===== config.mk =====
export PLATFORM = ihp-sg13g2
export DESIGN_NAME = spi_frame_rx
export DESIGN_NICKNAME = d
export VERILOG_FILES = /design/src/rtl/spi_frame_rx_pkg.sv /design/src/rtl/spi_frame_rx_sync_edge.sv /design/src/rtl/spi_frame_rx.sv
export SDC_FILE = /design/constraint.sdc
export NUM_CORES = 1
export LEC_CHECK = 0
export ABC_AREA = 0
export CAP_MARGIN = 25
export CORE_MARGIN = 20
export CORE_UTILIZATION = 50
export DETAILED_ROUTE_END_ITERATION = 6
export DONT_BUFFER_PORTS = 1
export PLACE_DENSITY = 0.68
export SLEW_MARGIN = 20
export SYNTH_ARGS = -nofsm -noshare
export SYNTH_HDL_FRONTEND = slang
export SYNTH_SLANG_ARGS = --single-unit

===== constraint.sdc =====
create_clock -name Clk -period 1.9 [get_ports Clk]
set_input_delay 0.285 -clock Clk [delete_from_list [all_inputs] [get_ports Clk]]
set_output_delay 0.285 -clock Clk [all_outputs]
set_load 0.05 [all_outputs]

===== src/rtl/spi_frame_rx_pkg.sv =====
// Shared types and default parameters for the SPI frame receiver.
// The state enum is also exported on the debug port of the top.
package spi_rx_pkg;

   localparam int DATA_W_DEF      = 16;
   localparam int SYNC_STAGES_DEF = 2;
   localparam int CNT_W_DEF       = 8;

   typedef enum logic [1:0] {
      WAIT_IDLE = 2'd0,
      IDLE      = 2'd1,
      SHIFT     = 2'd2
   } state_e;

endpackage


===== src/rtl/spi_frame_rx_sync_edge.sv =====
// Multi-flop synchronizer plus one history flop.
// Provides the synchronized level and single-cycle rise/fall flags.
module sync_edge #(
   parameter int   STAGES  = 2,
   parameter logic RST_VAL = 1'b0
) (
   input  logic clk,
   input  logic rst_n,
   input  logic d,
   output logic level,
   output logic rise,
   output logic fall
);

   logic [STAGES-1:0] chain;
   logic              hist;

   always_ff @(posedge clk) begin
      if (!rst_n) begin
         chain <= {STAGES{RST_VAL}};
         hist  <= RST_VAL;
      end else begin
         chain <= {chain[STAGES-2:0], d};
         hist  <= chain[STAGES-1];
      end
   end

   assign level = chain[STAGES-1];
   assign rise  = level & ~hist;
   assign fall  = ~level & hist;

endmodule


===== src/rtl/spi_frame_rx.sv =====
// SPI mode-0 slave receiver running on the system clock: oversamples Cs_n/Sclk/MOSI,
// assembles MSB-first words and reports per-frame word count and partial-word errors.
module spi_frame_rx
   import spi_rx_pkg::*;
#(
   parameter int DATA_W      = DATA_W_DEF,
   parameter int SYNC_STAGES = SYNC_STAGES_DEF,
   parameter int CNT_W       = CNT_W_DEF
) (
   input  logic              Clk,
   input  logic              Rst_n,
   input  logic              Cs_n,
   input  logic              Sclk,
   input  logic              MOSI,
   output logic [DATA_W-1:0] data_out,
   output logic              data_valid,
   output logic              frame_done,
   output logic [CNT_W-1:0]  frame_words,
   output logic              frame_err,
   output state_e            dbg_state
);

   localparam int BIT_W    = (DATA_W > 2) ? $clog2(DATA_W) : 1;
   localparam int SETTLE   = SYNC_STAGES + 1;
   localparam int SETTLE_W = $clog2(SETTLE + 1);

   // Outputs: data_valid is a one-cycle strobe with data_out valid in that cycle and
   // held afterwards; there is no back-pressure, the consumer must take it then.
   // frame_done likewise qualifies frame_words and frame_err in its cycle.

   logic cs_level, cs_rise, cs_fall;
   logic sclk_level, sclk_rise, sclk_fall;
   logic mosi_s, mosi_rise, mosi_fall;

   sync_edge #(.STAGES(SYNC_STAGES), .RST_VAL(1'b1)) u_sync_cs (
      .clk   (Clk),
      .rst_n (Rst_n),
      .d     (Cs_n),
      .level (cs_level),
      .rise  (cs_rise),
      .fall  (cs_fall)
   );

   sync_edge #(.STAGES(SYNC_STAGES), .RST_VAL(1'b0)) u_sync_sclk (
      .clk   (Clk),
      .rst_n (Rst_n),
      .d     (Sclk),
      .level (sclk_level),
      .rise  (sclk_rise),
      .fall  (sclk_fall)
   );

   sync_edge #(.STAGES(SYNC_STAGES), .RST_VAL(1'b0)) u_sync_mosi (
      .clk   (Clk),
      .rst_n (Rst_n),
      .d     (MOSI),
      .level (mosi_s),
      .rise  (mosi_rise),
      .fall  (mosi_fall)
   );

   logic unused_ok;
   assign unused_ok = &{1'b0, sclk_level, sclk_fall, mosi_rise, mosi_fall};

   state_e              state;
   logic [DATA_W-1:0]   shreg;
   logic [BIT_W-1:0]    bit_cnt;
   logic [CNT_W-1:0]    word_cnt;
   logic [SETTLE_W-1:0] settle_cnt;

   logic                last_bit;
   logic [BIT_W-1:0]    bit_cnt_nxt;
   logic [CNT_W-1:0]    word_cnt_nxt;
   logic [DATA_W-1:0]   shreg_nxt;
   logic                settled;

   always_comb begin
      last_bit     = 1'b0;
      bit_cnt_nxt  = bit_cnt;
      word_cnt_nxt = word_cnt;
      shreg_nxt    = {shreg[DATA_W-2:0], mosi_s};
      if (sclk_rise) begin
         if (bit_cnt == BIT_W'(DATA_W - 1)) begin
            last_bit    = 1'b1;
            bit_cnt_nxt = '0;
            if (word_cnt != {CNT_W{1'b1}})
               word_cnt_nxt = word_cnt + 1'b1;
         end else begin
            bit_cnt_nxt = bit_cnt + 1'b1;
         end
      end
   end

   // The Cs_n synchronizer resets to 1, so its level only reflects the pin once the
   // reset value has been flushed; without this wait a reset during a frame would
   // see a false Cs_n fall and join the frame mid-stream.
   assign settled = (settle_cnt == SETTLE_W'(SETTLE));

   always_ff @(posedge Clk) begin
      if (!Rst_n) begin
         state       <= WAIT_IDLE;
         shreg       <= '0;
         bit_cnt     <= '0;
         word_cnt    <= '0;
         settle_cnt  <= '0;
         data_out    <= '0;
         data_valid  <= 1'b0;
         frame_done  <= 1'b0;
         frame_err   <= 1'b0;
         frame_words <= '0;
      end else begin
         data_valid <= 1'b0;
         frame_done <= 1'b0;
         frame_err  <= 1'b0;
         case (state)
            WAIT_IDLE: begin
               if (!settled)
                  settle_cnt <= settle_cnt + 1'b1;
               else if (cs_level)
                  state <= IDLE;
            end
            IDLE: begin
               if (cs_fall) begin
                  bit_cnt  <= '0;
                  word_cnt <= '0;
                  state    <= SHIFT;
               end
            end
            SHIFT: begin
               if (sclk_rise) begin
                  shreg    <= shreg_nxt;
                  bit_cnt  <= bit_cnt_nxt;
                  word_cnt <= word_cnt_nxt;
               end
               if (last_bit) begin
                  data_out   <= shreg_nxt;
                  data_valid <= 1'b1;
               end
               // A word finishing in the same cycle as Cs_n rising is counted first.
               if (cs_rise) begin
                  frame_words <= word_cnt_nxt;
                  frame_done  <= 1'b1;
                  frame_err   <= (bit_cnt_nxt != '0);
                  state       <= IDLE;
               end
            end
            default: state <= WAIT_IDLE;
         endcase
      end
   end

   assign dbg_state = state;

endmodule

# After elaboration in Yosys (flattened, before gate mapping)
# Index checks and enable logic that the tools add are counted.
# classes
add_sub_neg	3
n_mux	20
bitwise_logic	7
n_eq_ne	10
n_reduce_logical	11
# ops
operator	n
2-to-1 mux 8 bit	5
2-to-1 mux 4 bit	4
case mux 8 bit (2 select lines)	1
AND reduction 2 bit	5
adder 8 x 1 -> 8 bit, second input constant	1
2-to-1 mux 2 bit	4
inequality test 2 bit, second input constant	4
inequality test 8 bit, second input constant	1
case mux 4 bit (2 select lines)	1
case mux 2 bit (3 select lines)	1
AND reduction 3 bit	2
adder 4 x 1 -> 4 bit, second input constant	1
equality test 2 bit, second input constant	2
equality test 4 bit, second input constant	1
2-to-1 mux 1 bit	4
NOT 1 bit	4
AND reduction 4 bit	1
nonzero test 4 bit	1
AND 1 bit	3
adder 2 x 1 -> 2 bit, second input constant	1
equality test 2 x 1 -> 1 bit, second input constant	1
logical NOT 2 bit	1
inequality test 2 x 1 -> 1 bit, second input constant	1
nonzero test 2 bit	1
# word_totals
out_inout_bits	29
input_bits	5
wordCells	66
ff_bits	66

# Depth between registers and ports, before layout
# Gate-level depths: netlist (run 1).
# depth
word_depth	6
ltp_mapped	8
ltp_nobuf	6

# Cells and area by module
# A second synthesis (run 1) with hierarchy kept.
# unflattened
cells_unflattened	309
area_unflattened_um2	5755.1
# modules_own_cells
module	area_each_um2	n_inst	cells_per_inst	seq_area_each_um2
spi_frame_rx	5134.6	1	282	2841.4
sync_edge	206.8	3	9	147.0

# Worst setup path after synthesis (run 1)
# No wires, ideal clock.
# synth_timing
path_type	register to register
startpoint	register state[1], in the netlist dbg_state[1]
endpoint	register word_cnt[6]
period_less_slack_ns	1.179
t_arrival_ns	1.050
stages_incl_launch_ff	7
setup_time_ns	0.128
required_ns	1.772
path_buffers	1
slack_ns	0.721
cell_sequence	dfrbpq_1 > nor2b_2 > nand2_2 > nor2_2 > buf_8 > nand3_1 > a22oi_1
# synth_between
elab_chain_len	3
word_cells_on_any_way	7
classes_between	eq/ne (4); mux (1); reduce/logical (2)
# synth_lines
item	line_no	text
start: declaration	spi_frame_rx.sv:65	state_e state;
start signal: assignment	spi_frame_rx.sv:101	state <= WAIT_IDLE;
start signal: assignment	spi_frame_rx.sv:120	state <= IDLE;
start signal: assignment	spi_frame_rx.sv:126	state <= SHIFT;
equality test 2 bit / equality test 2 x 1 -> 1 bit (equally long branches)	spi_frame_rx.sv:115	case (state)
inequality test 2 bit (no line) / nonzero test 2 bit (equally long branches)	-	
AND reduction 3 bit (no line)	-	
end signal: assignment	spi_frame_rx.sv:133	word_cnt <= word_cnt_nxt;
end: declaration	spi_frame_rx.sv:68	logic [CNT_W-1:0] word_cnt;
# Several ways; a longest one is shown, not always the timed one.
# A chain may end at the register's enable or synchronous reset.

# Worst setup path in the final report (run 1)
# layout_timing
startpoint	register bit_cnt[0]
endpoint	register data_out[13]
# layout_between
elab_chain_len	4
# layout_lines
item	line_no	text
start: declaration	spi_frame_rx.sv:67	logic [BIT_W-1:0] bit_cnt;
start signal: assignment	spi_frame_rx.sv:132	bit_cnt <= bit_cnt_nxt;
equality test 4 bit	spi_frame_rx.sv:83	if (bit_cnt == BIT_W'(DATA_W - 1)) begin
2-to-1 mux 1 bit	spi_frame_rx.sv:83	
2-to-1 mux 1 bit	spi_frame_rx.sv:82	if (sclk_rise) begin
AND reduction 2 bit (no line)	-	
end signal: assignment	spi_frame_rx.sv:136	data_out <= shreg_nxt;
end: declaration	spi_frame_rx.sv:15	output logic [DATA_W-1:0] data_out,
# No other way between the ends.

==> results of run 1 <==
[cells in the mapped netlist (2+ instances only)]
| cell type | n |
|---|---|
| nand4_1 | 4 |
| buf_1 | 8 |
| and2_1 | 14 |
| nand3b_1 | 3 |
| and3_1 | 2 |
| nand2_1 | 60 |
| o21ai_1 | 17 |
| a21o_1 | 2 |
| a22oi_1 | 5 |
| nand3_1 | 17 |
| buf_8 | 5 |
| a21oi_1 | 47 |
| nand2_2 | 4 |
| dfrbpq_1 | 66 |
| nand2b_1 | 19 |
| buf_16 | 2 |
| inv_1 | 4 |
| buf_2 | 5 |
| nor2b_1 | 7 |
| a21oi_2 | 2 |
| nor2b_2 | 2 |
| or2_1 | 3 |
| and4_1 | 2 |
| nor2_1 | 10 |
[layer usage]
metal | part of all wire (%) | track usage, %
Metal3 | 43 | 9.23
Metal5 | 0.15 | 0
Metal2 | 54 | 15.5
Metal4 | 3.2 | 0.0216
[worst reg2reg max path, delay by kind of cell (launching register included)]
family          cells  stage delay, ns
simple gates        4            0.71
buf+inv             1            0.20
compound gates      1            0.08
flops               1            0.21
[cells by family after synthesis]
| group | Yosys count |
|---|---|
| AND/OR/NAND/NOR | 150 |
| AO/OA/AOI/OAI | 73 |
| flip-flops | 66 |
| buffers and inverters | 25 |
| XOR/XNOR | 1 |
| multiplexers | 1 |
| other | 1 |
[power groups by stage]
stage / combinational, mW / clock [mW] / sequential [mW]
4_1_cts: 0.0499 / 1.09 / 1.90
3_3_place_gp: 0.0488 / 0 / 1.92
6_report: 0.0521 / 1.06 / 1.90
3_5_place_dp: 0.0496 / 0 / 1.92
2_1_floorplan: 0.0463 / 0 / 1.92
5_1_grt: 0.0608 / 1.14 / 1.90
[final cells by class]
class,instances,area (sq um)
clock inverters,14,76.2
repair buffers,19,138
inverters,5,29.0
flip-flops and latches,66,3230
tie cells,66,479
multi-input cells,225,2020
clock buffers,17,392
fillers,571,4410
[sequential cells by signal, indices dropped and copies added (netlist names), 2 cells and up]
signal             count
word_cnt               8
frame_words            8
u_sync_sclk.chain      2
data_out              16
shreg                 15
u_sync_mosi.chain      2
u_sync_cs.chain        2
settle_cnt             2
dbg_state              2
bit_cnt                4
[metrics by stage]
stage / utilization [%] / setup slack [ns] / power (mW) / hold WS [ns] / instances
after floorplan: - / 0.721 / 1.97 / 0.249 / 382
after global placement: 54.7 / 0.602 / 1.97 / 0.250 / 381
after detailed placement: 54.7 / 0.576 / 1.97 / 0.254 / 381
after CTS: 59.1 / 0.546 / 3.04 / 0.0148 / 412
after global routing: 59.1 / 0.449 / 3.11 / 0.00591 / 412
final: 59.1 / 0.580 / 3.01 / 0.0257 / 412
[worst max-delay path by stage]
stage                       from            to  cells after the start
floorplan           dbg_state[1]   word_cnt[6]                      6
global placement      bit_cnt[0]   data_out[9]                      6
detailed placement    bit_cnt[0]  data_out[13]                      6
CTS                   bit_cnt[0]  data_out[13]                      6
global route          bit_cnt[0]  data_out[13]                      6
finish                bit_cnt[0]  data_out[13]                      6
==> reports/metrics.cfg, run 1 <==
[run_status]
status = complete, but fails checks
violations = max-fanout violations

[sta]
period_minus_slack_ns = 1.32
drv_fanout = 1
slew_headroom_pct = 86.5
worstMarginPinSlew_ns = 0.337
grt_setup_unrepaired = false
skew_ns = 0.00553
fmax_mhz = 758
hold_violations = 0
post-route-period-util_pct = 69.5
tns_ns = 0
finalSetupViolations = 0
slew_viol_final = 0

[floorplanning]
core_sq_um = 10800
die_area_sq_um = 21300
die_y_um = 146
row_count = 27
initial_core_util_pct = 52.0
io_pins = 34
taps = 0
die_width_um = 146

[grt]
track_usage_pct = 6.00
grt-ovfl-total = 0
grt_pass1_vias = 2379
antenna_found_initial = 0
grt_pass1_wl_um = 14300
grt_max_degree = 25

[routing]
wl_metal2_um = 4670
drc = 0
wl_metal3_um = 3690
wl_per_cell_um = 21.0
drt-initial-drc-count = 187
wl_metal4_um = 273
ant_nets = 0
viasPerCell = 5.62
routed_wl_um = 8640
dr.pass1.iters = 4
vias = 2317

[finish]
mostFrequentLayoutCells = dfrbpq_1, tiehi, nand2_1, a21oi_1
stdcell_area_sq_um = 6360
fin_nets = 405
antennaDiodeCount = 0
drive_above_1_share_pct = 6.80
syn2layout_area_growth_pct = 13.7

[placement]
port_buffers = 0
dpl_cell_area_sq_um = 5900
gp_congestion = 0.486
dp_hpwl_um = 6300

[cts]
cts_sinks = 66
htreeDepth = 4
cts_tree = built
post-cts-setup-buffers = 0
clock_latency_ns = 0.33
root_buffer = buf_4
ctsResizeCount = 0
hold_buffers = 0
clockBufferDepth = 2
clk_pin_slew_ns = 0.03
numCtsBuffers = 17

[job]
drv_cap = 0

[critical_path]
required_ns = 2.11
timing.critical_path.buf_inv = 1
path_cells = and2_1 -> and3_2 -> and2_1 -> buf_1 -> nand2b_1 -> a21oi_1
path_max_fanout = 8
crit_type = register to register
worstReg2RegEnd = data_out[13]
r2r_start = bit_cnt[0]
reg2reg_slack_ns = 0.58
endpoint_kind = register
slowest_stage = and2_1
path_delay_family = simple AND/OR/NAND/NOR gates
crit_top_cell = and2_1
slowest_delay_ns = 0.22
critPathLaunchType = register
reg2regPathDepth = 6
cp.arrival_ns = 1.53

[synthesis]
synth.top_cell.area_share_pct = 57.7
synthSimpleGateAreaFrac_pct = 23.1
synth-main-ff-cell = dfrbpq_1
synth_cell_types = 31
synth_xor_area_share_pct = 0.259
synth_comb_area_leader = simple AND/OR/NAND/NOR gates
synth_area_per_cell_sq_um = 17.7
synth.largest_area_cell = dfrbpq_1
synthTopCellsByArea = dfrbpq_1, nand2_1, a21oi_1
seq_area_frac_synth_pct = 57.7
ys_ff_latch = 66
synthMuxAreaShare_pct = 0.324
synth_cells = 317
synth-compound-area-share_pct = 12.3
yosys_warnings = 1
netlist_area_sq_um = 5600

[hold_path]
min_path_cells = 1
hp-start = Rst_n
hp-class = input port to register
whs_endpoint = u_sync_cs.hist

[power_and_ir_drop]
p_per_area_nw_per_um2 = 473
pwr-share-clk_pct = 35.1
comb_power_share_pct = 1.7
switchingPower_mw = 0.451
pwr-share-seq_pct = 63.2
internal_power_mw = 2.56
p_leak_nw = 302
vdd_ir_drop_max_mv = 6.88
swShare_pct = 15.0

No activity file was read; power rests on OpenSTA's default activity.
==> inputs of run 2 (changes only) <==
- clock period: 1.9 -> 1.3 ns (I/O delays scaled with it)
==> run 2 against run 1 <==
The run still ends with max-fanout violations unresolved. Clock-buffer cell count is the same. Combinational power grew 100%. Worst hold slack gained 0.013 ns. Clock power grew 46%.
==> reports/metrics.cfg, run 2 (synthesis gave the netlist of run 1 again) <==
[critical_path]
required_ns = 1.51  ; -0.60 ns
slowest_delay_ns = 0.22  ; about the same
path_delay_family = simple AND/OR/NAND/NOR gates
crit_start = bit_cnt[0]
crit_type = register to register
cp.arrival_ns = 1.41  ; -0.12 ns
path_cells = and2_2 -> and3_2 -> and2_1 -> buf_2 -> buf_1 -> nand2b_1 -> a21oi_2
slowest_stage = dfrbpq_1
r2r_start = bit_cnt[0]
critPathLaunchType = register
endpoint_kind = register
path_max_fanout = 7  ; -1
timing.critical_path.buf_inv = 2  ; +1

[floorplanning]
die_area_sq_um = 21300  ; unchanged
io_pins = 34  ; unchanged
core_sq_um = 10800  ; unchanged
die_y_um = 146  ; unchanged
row_count = 27  ; unchanged
taps = 0  ; unchanged
initial_core_util_pct = 52.0  ; unchanged
die_width_um = 146  ; unchanged

[routing]
drt-initial-drc-count = 131  ; -30%
routed_wl_um = 8750  ; +1.2%
viasPerCell = 5.44  ; -3.2%
wl_per_cell_um = 20.5  ; -2.4%
drc = 0  ; unchanged
dr.pass1.iters = 4  ; unchanged
ant_nets = 0  ; unchanged
vias = 2325  ; +0.35%

[cts]
cts_sinks = 66  ; unchanged
cts_tree = built
clk_pin_slew_ns = 0.03  ; about the same
clock_latency_ns = 0.33  ; about the same
clockBufferDepth = 2  ; unchanged
root_buffer = buf_4
htreeDepth = 4  ; unchanged
numCtsBuffers = 17  ; unchanged

[sta]
drv_fanout = 1  ; unchanged
grt_setup_unrepaired = false
slew_viol_final = 0  ; unchanged
tns_ns = 0  ; unchanged
fmax_mhz = 832  ; +9.9%
worstMarginPinSlew_ns = 0.250  ; -0.0869 ns
finalWorstSetupSlack_ns = 0.0983  ; -0.482 ns
post-route-period-util_pct = 92.4  ; +23 points
period_minus_slack_ns = 1.20  ; -0.118 ns
whs_ns = 0.0387  ; +0.0130 ns
skew_ns = 0.00631  ; +0.000787 ns
slew_headroom_pct = 90.0  ; +3.5 points
hold_violations = 0  ; unchanged
finalSetupViolations = 0  ; unchanged

[power_and_ir_drop]
p_leak_nw = 293  ; -2.9%
vdd_ir_drop_max_mv = 16.0  ; +130%
power.total_mw = 4.43  ; +47%
p_per_area_nw_per_um2 = 674  ; +42%

[finish]
reg_top3 = data_out: 16 flops, shreg: 15 flops
seq_area_sq_um = 3230  ; unchanged
mostFrequentLayoutCells = dfrbpq_1, tiehi, nand2_1, a21oi_1, buf_1
drive_above_1_share_pct = 7.96  ; +1.2 points
antennaDiodeCount = 0  ; unchanged
stdcell_area_sq_um = 6570  ; +3.2%
fin_nets = 420  ; +3.7%
final_util_pct = 60.9  ; +1.9 points
largest_reg_flops = 16  ; unchanged
regMostFlops = data_out
multi_input_area_sq_um = 2020  ; about the same
instances_no_fill = 427  ; +3.6%
fill_cells = 572  ; +0.18%
syn2layout_area_growth_pct = 17.3

[placement]
dp_cells = 387  ; +1.6%
place_ws_ns = 0.0703  ; -0.506 ns
dp_hpwl_um = 6220  ; -1.4%
gp_congestion = 0.481  ; -0.99%
dpl_cell_area_sq_um = 5980  ; +1.4%
port_buffers = 0  ; unchanged

[grt]
grt_pass1_vias = 2362  ; -0.71%
grt_max_degree = 21  ; -16%
grt-ovfl-total = 0  ; unchanged
antenna_found_initial = 0  ; unchanged
grt_pass1_wl_um = 14000  ; -1.9%
track_usage_pct = 5.84  ; -0.16 points

[run_status]
status = complete, but fails checks
violations = max-fanout violations

[job]
drv_cap = 0  ; unchanged

[hold_path]
hp-start = Rst_n
hp-class = input port to register

[run 2: repair_timing]
action | CTS | global route
hold buffers | 5 | 1
setup endpoints to repair | 0 | 4
resized for setup | 0 | 1
hold endpoints to repair | 20 | 1
setup buffers | 0 | 0
[run 2: layout make-up]
cell class | instances | share of cell area (%)
flip-flops and latches | 66 | 49.2
clock inverters | 14 | 1.16
repair buffers | 34 | 5.17
tie cells | 66 | 7.29
inverters | 5 | 0.442
multi-input cells | 225 | 30.7
clock buffers | 17 | 5.97
[run 2: per-layer routing]
| layer | wire length (um) | share of wire [%] | vias up | GRT usage (%) |
|---|---|---|---|---|
| Metal1 | - | - | 1265 | - |
| Metal2 | 4650 | 53 | 1017 | 14.7 |
| Metal3 | 3900 | 45 | 43 | 9.31 |
| Metal4 | 201 | 2.3 | 0 | 0 |
| Metal5 | 0 | 0 | - | 0 |
[run 2: report_power, final]
part,switching [mW],internal (mW)
clock network,0.588,0.958
logic,0.0716,0.0342
registers,0.0124,2.76
[run 2: worst paths after layout]
check | end | slack (ns) | cells past startpoint
setup / recovery | data_out[9] | 0.1 | 7
hold reg to reg | u_sync_sclk.chain[1] | 0.26 | 1
setup reg to reg | data_out[9] | 0.1 | 7
hold / removal | word_cnt[6] | 0.04 | 2
[run 2: worst reg2reg max path, stage by stage, from the launching register on]
cell and delay (ns):
dfrbpq_1 0.22, and2_2 0.16, and3_2 0.17, and2_1 0.11, buf_2 0.12, buf_1 0.14, nand2b_1 0.11, a21oi_2 0.06
==> inputs of run 3 (changes only) <==
- CORE_UTILIZATION: 50 -> 45
- PLACE_DENSITY: 0.68 -> default
==> run 3 against run 2 <==
The run still ends with max-fanout violations unresolved. Largest cell class unchanged. Sequential cell count did not move. Critical endpoint unchanged. Via count shrank 1.7%. Highest routed layer unchanged. Clock power about the same. Global-route usage fell by 0.39 points. Clock-buffer cell count stayed put. Sequential share of layout area is 0.50 points lower. Clock skew down 0.0029 ns. Sequential power hardly changed. First-iteration DRC count is 15% lower.
==> reports/metrics.cfg, run 3 (synthesis gave the netlist of run 1 again) <==
[run_status]
status = complete, but fails checks
violations = max-fanout violations

[power_and_ir_drop]
internal_power_mw = 3.76  ; about the same
switchingPower_mw = 0.670  ; -0.20%
comb_power_share_pct = 2.4  ; about the same
p_per_area_nw_per_um2 = 668  ; -0.99%
p_leak_nw = 353  ; +21%
vdd_ir_drop_max_mv = 8.43  ; -47%
swShare_pct = 15.1  ; -0.034 points
pwr-share-clk_pct = 34.9  ; about the same
pwr-share-seq_pct = 62.7  ; about the same

[routing]
dr.pass1.iters = 4  ; unchanged
ant_nets = 0  ; unchanged
viasPerCell = 5.33  ; -2.2%
drt-initial-drc-count = 112  ; -15%
routed_wl_um = 8750  ; about the same
drc = 0  ; unchanged
wl_metal3_um = 4030  ; +3.4%
wl_per_cell_um = 20.4  ; -0.48%
wl_metal2_um = 4640  ; -0.34%
wl_metal4_um = 84  ; -58%
vias = 2285  ; -1.7%

[critical_path]
reg2regPathDepth = 6  ; -1
path_max_fanout = 8  ; +1
crit_start = bit_cnt[3]
crit_top_cell = and2_1
crit_path_end = data_out[9]
required_ns = 1.51  ; about the same
worstReg2RegEnd = data_out[9]
critPathLaunchType = register
endpoint_kind = register
reg2reg_slack_ns = 0.07  ; -0.03 ns
cp.arrival_ns = 1.44  ; +0.03 ns
slowest_stage = and2_1
path_cells = and2_1 -> and3_2 -> and2_1 -> buf_8 -> nand2b_1 -> a21oi_2
r2r_start = bit_cnt[3]
crit_type = register to register
slowest_delay_ns = 0.26  ; +0.04 ns

[finish]
instances_no_fill = 429  ; +0.47%
fin_nets = 422  ; +0.48%
regMostFlops = data_out
syn2layout_area_growth_pct = 18.5
drive_above_1_share_pct = 8.16  ; +0.20 points
antennaDiodeCount = 0  ; unchanged
reg_top3 = data_out: 16 flops, shreg: 15 flops
stdcell_area_sq_um = 6640  ; +1.0%
largest_reg_flops = 16  ; unchanged
mostFrequentLayoutCells = dfrbpq_1, tiehi, nand2_1, a21oi_1, buf_1

[grt]
grt_pass1_vias = 2359  ; -0.13%
grt_pass1_wl_um = 14300  ; +2.4%
grt-ovfl-total = 0  ; unchanged
track_usage_pct = 5.45  ; -0.39 points
antenna_found_initial = 0  ; unchanged
grt_max_degree = 20  ; -4.8%

[cts]
cts_sinks = 66  ; unchanged
root_buffer = buf_4
numCtsBuffers = 17  ; unchanged
clk_pin_slew_ns = 0.03  ; about the same
clock_latency_ns = 0.33  ; about the same
cts_tree = built
clockBufferDepth = 2  ; unchanged
htreeDepth = 4  ; unchanged
post-cts-setup-buffers = 0  ; unchanged

[placement]
gp_congestion = 0.500  ; +3.9%
dp_hpwl_um = 6300  ; +1.4%
port_buffers = 0  ; unchanged
dp_cells = 388  ; +0.26%
place_ws_ns = 0.0703  ; -0.0000104 ns
dpl_cell_area_sq_um = 6030  ; +0.88%

[floorplanning]
initial_core_util_pct = 47.5  ; -4.4 points
die_y_um = 152  ; +3.9%
row_count = 28  ; +3.7%
taps = 0  ; unchanged
die_width_um = 152  ; +3.9%
io_pins = 34  ; unchanged
die_area_sq_um = 23000  ; +8.0%
core_sq_um = 11800  ; +9.4%

[sta]
drv_fanout = 1  ; unchanged
finalWorstSetupSlack_ns = 0.0725  ; -0.0258 ns
hold_violations = 0  ; unchanged
worstMarginPinSlew_ns = 0.302  ; +0.0516 ns
post-route-period-util_pct = 94.4  ; +2.0 points
skew_ns = 0.00339  ; -0.00292 ns
fmax_mhz = 815  ; -2.1%
slew_viol_final = 0  ; unchanged
finalSetupViolations = 0  ; unchanged
slew_headroom_pct = 88.0  ; -2.1 points
whs_ns = 0.0234  ; -0.0153 ns
grt_setup_unrepaired = false
period_minus_slack_ns = 1.23  ; +0.0258 ns
tns_ns = 0  ; unchanged

[hold_path]
min_path_cells = 2  ; unchanged
hp-class = input port to register

[job]
drv_cap = 0  ; unchanged

[run 3: through the flow]
stage | utilization (%) | total power, mW
after floorplan | - | 2.88
after global placement | 51.2 | 2.88
after detailed placement | 51.2 | 2.89
after CTS | 55.8 | 4.46
after global routing | 56.3 | 4.57
final | 56.3 | 4.43
[run 3: power groups by stage]
stage	clock, mW	combinational (mW)	sequential [mW]
global placement	0	0.0806	2.80
finish	1.55	0.105	2.78
CTS	1.58	0.0971	2.78
floorplan	0	0.0677	2.81
detailed placement	0	0.0823	2.80
global route	1.67	0.119	2.78
[run 3: how the worst min path moves through the flow]
stage / startpoint / endpoint / slack (ns)
2_1_floorplan: u_sync_mosi.chain[0] / u_sync_mosi.chain[1] / 0.25
3_3_place_gp: u_sync_sclk.chain[0] / u_sync_sclk.chain[1] / 0.25
3_5_place_dp: u_sync_sclk.chain[0] / u_sync_sclk.chain[1] / 0.25
4_1_cts: Rst_n / word_cnt[2] / 0.002
5_1_grt: Rst_n / frame_words[1] / 0.008
6_report: Rst_n / frame_words[1] / 0.02
[run 3: layout make-up]
class,instances,area (sq um)
Clock buffer,17,392
Clock inverter,14,76.2
Fill cell,645,5150
Inverter,5,29.0
Multi-Input combinational cell,225,2020
Sequential cell,66,3230
Tie cell,66,479
Timing Repair Buffer,36,408
[run 3: critical path, delay by kind of cell, from the launching register on]
kind | cells | cell delay, ns
compound gates | 1 | 0.08
buf+inv | 1 | 0.15
flops | 1 | 0.23
simple gates | 4 | 0.64
[run 3: routing by layer]
metal	GRT usage (%)	up-vias	share of wire (%)
Metal2	13.3	1004	53
Metal1	-	1259	-
Metal4	0	0	0.96
Metal3	9.03	22	46
Metal5	0	-	0
[run 3: what timing repair did]
item | in CTS | in global routing
setup endpoints to repair | 0 | 2
endpoints found under the hold margin | 20 | 1
hold buffers | 5 | 2
resized for setup | 0 | 1
